[src/rtl/axi_wr_pkg.sv]
// axi_wr_pkg
// Shared definitions for the write-channel responder: field widths,
// bit positions inside the aw/w/b message buses, response codes and
// the responder FSM state encoding.
package axi_wr_pkg;

    localparam int ID_W   = 4;
    localparam int LEN_W  = 8;
    localparam int ADDR_W = 32;
    localparam int DATA_W = 64;
    localparam int STRB_W = 8;

    localparam int AW_MSG_W = ID_W + LEN_W + ADDR_W;       // 44
    localparam int W_MSG_W  = STRB_W + 1 + DATA_W;         // 73
    localparam int B_MSG_W  = ID_W + 2;                    // 6

    // aw message: {id, len, addr}
    localparam int AW_ADDR_LSB = 0;
    localparam int AW_ADDR_MSB = 31;
    localparam int AW_LEN_LSB  = 32;
    localparam int AW_LEN_MSB  = 39;
    localparam int AW_ID_LSB   = 40;
    localparam int AW_ID_MSB   = 43;

    // w message: {strb, last, data}
    localparam int W_DATA_LSB = 0;
    localparam int W_DATA_MSB = 63;
    localparam int W_LAST_BIT = 64;
    localparam int W_STRB_LSB = 65;
    localparam int W_STRB_MSB = 72;

    // b message: {id, resp}
    localparam int B_RESP_LSB = 0;
    localparam int B_RESP_MSB = 1;
    localparam int B_ID_LSB   = 2;
    localparam int B_ID_MSB   = 5;

    localparam logic [1:0] RESP_OKAY   = 2'b00;
    localparam logic [1:0] RESP_SLVERR = 2'b10;

    typedef enum logic [1:0] {
        ST_IDLE = 2'd0,
        ST_DATA = 2'd1,
        ST_RESP = 2'd2
    } wr_state_t;

    function automatic logic [1:0] resp_code(input logic err);
        return err ? RESP_SLVERR : RESP_OKAY;
    endfunction

endpackage

[src/rtl/axi_wr_strb_merge.sv]
// axi_wr_strb_merge
// Combinational byte-strobe merge: each byte of the result comes from
// new_data when its strobe bit is set, otherwise from old_data.
// Ports:
//   old_data  in   current register contents
//   new_data  in   write beat data
//   strb      in   per-byte write enables
//   merged    out  merged 64-bit value
module axi_wr_strb_merge
    import axi_wr_pkg::*;
(
    input  logic [DATA_W-1:0] old_data,
    input  logic [DATA_W-1:0] new_data,
    input  logic [STRB_W-1:0] strb,
    output logic [DATA_W-1:0] merged
);

    always_comb begin
        merged = old_data;
        for (int k = 0; k < STRB_W; k++) begin
            if (strb[k]) begin
                merged[8*k +: 8] = new_data[8*k +: 8];
            end
        end
    end

endmodule

[src/rtl/axi_wr_resp_regs.sv]
// axi_wr_resp_regs
// Write-channel responder (slave end) in front of a bank of 64-bit
// registers. Accepts one aw command, then len+1 write beats, then
// returns a single b response carrying the command id and an OKAY or
// SLVERR code. Beats update registers under byte strobes.
// Ports:
//   clk, rst          clock, asynchronous active-high reset
//   w_slave0_aw_*     command channel  {id, len, addr}
//   w_slave0_w_*      data channel     {strb, last, data}
//   w_slave0_b_*      response channel {id, resp}
//   regs_q            flattened register contents, reg i at [64*i +: 64]
//   wr_pulse          one-cycle strobe per register written
//
// state   | meaning
// --------+--------------------------------------------------------
// ST_IDLE | waiting for a command, aw_rdy = 1
// ST_DATA | accepting beats, w_rdy = 1, ends on beat count == len
// ST_RESP | holding b_val/b_msg until the master takes the response
module axi_wr_resp_regs
    import axi_wr_pkg::*;
#(
    parameter int          NUM_REGS    = 16,
    parameter logic [31:0] BASE_ADDR   = 32'h0,
    parameter int          STRIDE_LOG2 = 3,
    parameter logic [63:0] RESET_VAL   = 64'h0
) (
    input  logic                   clk,
    input  logic                   rst,
    input  logic [AW_MSG_W-1:0]    w_slave0_aw_msg,
    input  logic                   w_slave0_aw_val,
    output logic                   w_slave0_aw_rdy,
    input  logic [W_MSG_W-1:0]     w_slave0_w_msg,
    input  logic                   w_slave0_w_val,
    output logic                   w_slave0_w_rdy,
    output logic [B_MSG_W-1:0]     w_slave0_b_msg,
    output logic                   w_slave0_b_val,
    input  logic                   w_slave0_b_rdy,
    output logic [NUM_REGS*64-1:0] regs_q,
    output logic [NUM_REGS-1:0]    wr_pulse
);

    localparam int                IDX_W        = (NUM_REGS > 1) ? $clog2(NUM_REGS) : 1;
    localparam logic [ADDR_W-1:0] STRIDE_BYTES = ADDR_W'(1) << STRIDE_LOG2;
    localparam logic [ADDR_W-1:0] ALIGN_MASK   = STRIDE_BYTES - ADDR_W'(1);
    localparam logic [ADDR_W-1:0] NUM_REGS_A   = ADDR_W'(NUM_REGS);

    // message field decode
    logic [ID_W-1:0]   aw_id;
    logic [LEN_W-1:0]  aw_len;
    logic [ADDR_W-1:0] aw_addr;
    logic [DATA_W-1:0] w_data;
    logic              w_last;
    logic [STRB_W-1:0] w_strb;

    assign aw_id   = w_slave0_aw_msg[AW_ID_MSB:AW_ID_LSB];
    assign aw_len  = w_slave0_aw_msg[AW_LEN_MSB:AW_LEN_LSB];
    assign aw_addr = w_slave0_aw_msg[AW_ADDR_MSB:AW_ADDR_LSB];
    assign w_data  = w_slave0_w_msg[W_DATA_MSB:W_DATA_LSB];
    assign w_last  = w_slave0_w_msg[W_LAST_BIT];
    assign w_strb  = w_slave0_w_msg[W_STRB_MSB:W_STRB_LSB];

    // FSM state and registered outputs
    wr_state_t          state_q, state_d;
    logic               aw_rdy_q, aw_rdy_d;
    logic               w_rdy_q,  w_rdy_d;
    logic               b_val_q,  b_val_d;
    logic [B_MSG_W-1:0] b_msg_q,  b_msg_d;

    // burst context
    logic [ID_W-1:0]   id_q,   id_d;
    logic [LEN_W-1:0]  len_q,  len_d;
    logic [ADDR_W-1:0] addr_q, addr_d;
    logic [LEN_W-1:0]  cnt_q,  cnt_d;
    logic              err_q,  err_d;

    assign w_slave0_aw_rdy = aw_rdy_q;
    assign w_slave0_w_rdy  = w_rdy_q;
    assign w_slave0_b_val  = b_val_q;
    assign w_slave0_b_msg  = b_msg_q;

    // Ready/valid flops are only ever set in their own state, so the
    // handshake terms need no extra state qualification.
    logic aw_fire, w_fire, b_fire;
    assign aw_fire = w_slave0_aw_val & aw_rdy_q;
    assign w_fire  = w_slave0_w_val  & w_rdy_q;
    assign b_fire  = b_val_q & w_slave0_b_rdy;

    // Address decode. The extra top bit of the subtraction flags an
    // address below BASE_ADDR rather than letting it wrap into range.
    logic [ADDR_W:0]   offset_ext;
    logic [ADDR_W-1:0] offset;
    logic [ADDR_W-1:0] idx_full;
    logic [IDX_W-1:0]  idx;
    logic              addr_ok;

    assign offset_ext = {1'b0, addr_q} - {1'b0, BASE_ADDR};
    assign offset     = offset_ext[ADDR_W-1:0];
    assign idx_full   = offset >> STRIDE_LOG2;
    assign idx        = idx_full[IDX_W-1:0];
    assign addr_ok    = !offset_ext[ADDR_W]
                        && ((offset & ALIGN_MASK) == '0)
                        && (idx_full < NUM_REGS_A);

    logic final_beat, beat_err;
    assign final_beat = (cnt_q == len_q);
    // last must coincide exactly with the counted final beat
    assign beat_err   = !addr_ok || (w_last != final_beat);

    // register bank
    logic [DATA_W-1:0] regs [NUM_REGS];
    logic [DATA_W-1:0] merged;

    axi_wr_strb_merge u_merge (
        .old_data (regs[idx]),
        .new_data (w_data),
        .strb     (w_strb),
        .merged   (merged)
    );

    always_comb begin
        state_d  = state_q;
        aw_rdy_d = aw_rdy_q;
        w_rdy_d  = w_rdy_q;
        b_val_d  = b_val_q;
        b_msg_d  = b_msg_q;
        id_d     = id_q;
        len_d    = len_q;
        addr_d   = addr_q;
        cnt_d    = cnt_q;
        err_d    = err_q;

        case (state_q)
            ST_IDLE: begin
                if (aw_fire) begin
                    id_d     = aw_id;
                    len_d    = aw_len;
                    addr_d   = aw_addr;
                    cnt_d    = '0;
                    err_d    = 1'b0;
                    state_d  = ST_DATA;
                    aw_rdy_d = 1'b0;
                    w_rdy_d  = 1'b1;
                end
            end
            ST_DATA: begin
                if (w_fire) begin
                    addr_d = addr_q + STRIDE_BYTES;
                    cnt_d  = cnt_q + LEN_W'(1);
                    err_d  = err_q | beat_err;
                    if (final_beat) begin
                        state_d = ST_RESP;
                        w_rdy_d = 1'b0;
                        b_val_d = 1'b1;
                        b_msg_d = {id_q, resp_code(err_d)};
                    end
                end
            end
            ST_RESP: begin
                if (b_fire) begin
                    state_d  = ST_IDLE;
                    b_val_d  = 1'b0;
                    aw_rdy_d = 1'b1;
                end
            end
            default: begin
                state_d  = ST_IDLE;
                aw_rdy_d = 1'b1;
                w_rdy_d  = 1'b0;
                b_val_d  = 1'b0;
            end
        endcase
    end

    always_ff @(posedge clk or posedge rst) begin
        if (rst) begin
            state_q  <= ST_IDLE;
            aw_rdy_q <= 1'b1;
            w_rdy_q  <= 1'b0;
            b_val_q  <= 1'b0;
            b_msg_q  <= '0;
            id_q     <= '0;
            len_q    <= '0;
            addr_q   <= '0;
            cnt_q    <= '0;
            err_q    <= 1'b0;
        end else begin
            state_q  <= state_d;
            aw_rdy_q <= aw_rdy_d;
            w_rdy_q  <= w_rdy_d;
            b_val_q  <= b_val_d;
            b_msg_q  <= b_msg_d;
            id_q     <= id_d;
            len_q    <= len_d;
            addr_q   <= addr_d;
            cnt_q    <= cnt_d;
            err_q    <= err_d;
        end
    end

    always_ff @(posedge clk or posedge rst) begin
        if (rst) begin
            for (int i = 0; i < NUM_REGS; i++) begin
                regs[i] <= RESET_VAL;
            end
            wr_pulse <= '0;
        end else begin
            wr_pulse <= '0;
            if (w_fire && addr_ok) begin
                regs[idx] <= merged;
                if (|w_strb) begin
                    wr_pulse[idx] <= 1'b1;
                end
            end
        end
    end

    for (genvar gi = 0; gi < NUM_REGS; gi++) begin : g_flat
        assign regs_q[64*gi +: 64] = regs[gi];
    end

endmodule
[config.mk]
export PLATFORM = ihp-sg13g2
export DESIGN_NAME = axi_wr_resp_regs
export DESIGN_NICKNAME = d
export VERILOG_FILES = /design/src/rtl/axi_wr_pkg.sv /design/src/rtl/axi_wr_strb_merge.sv /design/src/rtl/axi_wr_resp_regs.sv
export SDC_FILE = /design/constraint.sdc
export NUM_CORES = 2
export LEC_CHECK = 0
export ABC_CLOCK_PERIOD_IN_PS = 42100
export BUFFER_PORTS_ARGS = -buffer_cell sg13g2_buf_2
export CORE_AREA = 20 20 462 465
export CTS_BUF_LIST = sg13g2_buf_4 sg13g2_buf_8 sg13g2_buf_16
export DETAILED_ROUTE_END_ITERATION = 16
export DIE_AREA = 0 0 482 485
export PLACE_DENSITY = 0.82
export SLEW_MARGIN = 20
export SYNTH_ARGS = -nofsm -noshare
export SYNTH_HDL_FRONTEND = slang
export SYNTH_SLANG_ARGS = --single-unit
[constraint.sdc]
create_clock -name clk -period 42.1 [get_ports clk]
set_input_delay 2.105 -clock clk [delete_from_list [all_inputs] [get_ports clk]]
set_output_delay 2.105 -clock clk [all_outputs]
set_load 0.02 [all_outputs]
==> results.md <==
* R2R Path Start: addr_q[3]
* Routed wire length at 349 mm
* # resized after CTS at 0
* Min Tclk post-route at 4620 ps
* IO buf count at 1169
* Drt first pass iters at 7
* Max-fanout violation count at 1
* Crit-path cells: buf_2 -> and2_1 -> buf_1 -> and2_1 -> nand4_1 -> buf_1 -> buf_1 -> buf_1 -> buf_1 -> buf_1 -> buf_1 -> buf_1 -> nand2_1 -> o21ai_1
* H-tree depth at 5
* Die outline width at 482 µm
* CTS Buffer Depth at 4
* Worst-path clk slew at 30 ps
* Antenna Nets Post-Route at 0
* Seq pwr share at 0.496
* CTS Sinks at 1103
* Sw frac at 0.202
* YS warnings at 1
* Avg WL per Cell at 46.6 µm
* Crit share post-route at 0.110
* Clk network pwr share at 0.348
* XOR/XNOR Fraction of Synth Area at 0.00207
* Max cap viols at 0
* CP Capture Type: register
* Die area at 0.234 mm²
* WP data arrival at 4910 ps
* Final net count at 7607
* Row count at 117
* Number of global-route vias before repair at 51400
* Share of the synthesized area in the top cell type at 0.515
* Simple-Gate Fraction of Synth Area at 0.180
* Final setup vio count at 0
* Max FO, Critical Path at 8
* CP Class: in2reg
* Crit path buf inv count at 9
* Most used DFF post-synth: dfrbpq_1
* Max Clock Freq at 216 MHz
* Maximum VDD drop at 0.740 mV
* Crit path launch: w_slave0_w_val
* Antenna violations before repair at 1
* Die Span Y at 485 µm
* Largest cells by area after synthesis: dfrbpq_1, nand2_1, o21ai_1
* Placed insts at 7296
* Mux contribution to synthesized area at 0.0893
* CTS Buf Count at 187
* Global Route Usage Sum at 0.184
* Max Slew Vio Count at 0
* Final HPWL from detailed placement at 278 mm
* Sequential element share of the synthesized area at 0.515
* Fillers at 9243
* Final Core Density at 0.619
* Max-slew headroom at 0.389
* N_taps at 0
* Final GP Congestion at 0.649
* Core Region at 0.195 mm²
* Post-synthesis sequential element count at 1103
* Power density over the cells at 24.3 mW/mm²
* Final Hold Vio Count at 0
* Initial Utilization at 0.538
* Number of post-CTS setup repair buffers at 0
* Violated checks: max-fanout violations
* Worst Hold Class: reg2reg
* Hold_buf cts at 0
* Crit start category: input port
* Status: complete, but fails checks
* Commonest non-fill, non-tap cell in the layout: nand2_1
* Comb power frac at 0.156
* Critical path's largest stage delay at 500 ps
* Switch Pwr at 0.000593 W
* Largest net degree at the start of global routing at 17
* Root buffer cell: buf_16
* Worst-margin pin slew at 1530 ps
* Internal power at 0.00234 W
* Remaining global-route overflow at 0
* Clock Skews at 14.7 ps
* Most frequent CP cell: buf_1
* Mapped Avg Cell Area at 17.8 µm²
* First-pass GRT wire length at 480 mm
* Compound-Gate Fraction of Synth Area at 0.115
* Commonest cells after routing, fill and taps aside: nand2_1, buf_2, o21ai_1
* RSZ-0062 raised after global routing: no
* Setup TNS Final at 0 ps
* Post-Layout Cell Count at 7494
* Synth cell types at 37
* TritonCTS clock tree: done
* P_leak at 5560 nW
* Crit-path slowest cell: nand4_1
* Share of cells above drive strength 1 at 0.189
* Main combinational cell family by area after synthesis: simple AND/OR/NAND/NOR gates
* Cell family with most CP delay: buffers and inverters
* Number of vias per cell at 7.47
* Post-route DRC violation count at 0
* Antenna Cells at 0
* Via count at 56000
* Synth Cell Area at 0.105 mm²
* Post-Synthesis Cells at 5902
* HP Start: regs_q[442]
* Worst-skew pair later-pin latency at 420 ps
* Post-synth top area cell: dfrbpq_1
* 1st-iter DRT viols at 5581
* Data required time of the worst path at 42390 ps
* Ports at 1171
* Syn nets at 6024
* Area growth syn-to-layout at 15.2%
[stage by stage]
stage	area, µm²	hold WS, ps	setup slack, ps	power, W
2_1_floorplan	105000	289	21330	0.00192
3_3_place_gp	112000	281	37380	0.00191
3_5_place_dp	112000	288	37230	0.00191
4_1_cts	121000	295	37730	0.00291
5_1_grt	121000	309	37500	0.00298
6_report	121000	294	37480	0.00294
[worst paths after layout]
check	endpoint	slack, ps	cells after the start
max reg2reg	regs_q[834]	38020	14
min in group asynchronous	regs_q[542]	2260	3
min reg2reg	regs_q[442]	290	2
max	regs_q[226]	37480	14
min	regs_q[442]	290	2
max in group asynchronous	wr_pulse[10]	37880	10
[sequential cells by signal, summed over array words and instances (netlist names)]
register	cells
err_q	1
w_slave0_b_val	1
w_slave0_w_rdy	1
id_q	4
state_q	2
w_slave0_aw_rdy	1
len_q	8
w_slave0_b_msg	5
wr_pulse	16
cnt_q	8
regs_q	1024
addr_q	32
[cell type report]
type	count	area (µm²)	area share
sequential	1103	54000	0.447
multi-input combinational	4079	40600	0.335
timing repair buffer	2086	17300	0.143
clock buffer	197	8940	0.0739
inverter	27	147	0.00121
tie	1	7.26	0.0000600
clock inverter	1	5.44	0.0000450
[cell usage after synthesis (all sizes together), types with 27 or more instances]
master  count
and4       30
dfrbpq   1103
nor4       38
a21oi     138
mux4      146
inv        27
and2       58
nand4      49
nor2       36
nand2    1940
nand2b     94
o21ai    1129
mux2      210
nand3      61
buf       692
[metal layers]
metal   vias to the layer above  track usage  wire length [µm]
Metal2                    27100        0.416            146000
Metal1                    24100            -                 -
Metal5                        -     0.000509              1550
Metal4                      193       0.0320             43300
Metal3                     4649        0.299            158000
[power by group through the flow]
stage | clock (W) | combinational [W] | sequential, W
detailed placement | 0 | 0.000445 | 0.00147
CTS | 0.00101 | 0.000448 | 0.00146
floorplan | 0 | 0.000383 | 0.00154
finish | 0.00102 | 0.000458 | 0.00146
global route | 0.00105 | 0.000472 | 0.00146
global placement | 0 | 0.000440 | 0.00147
[cell families (layout without fill, tap and decap cells)]
logic type                Yosys count  count (layout)
buffers and inverters             719            2311
AOI/OAI and AO/OA                1316            1316
muxes                             356             356
other                               1               1
and+or+nand+nor                  2392            2392
DFF                              1103            1103
xor gates and xnor gates           15              15
[worst reg2reg max path: cells and delay by family, from the launching register on]
family | cells | stage delay [ps]
mux | 1 | 310
compound gates | 3 | 350
flops | 1 | 270
simple gates | 1 | 50
buf+inv | 9 | 2960
No activity file was read; power rests on OpenSTA's default activity.
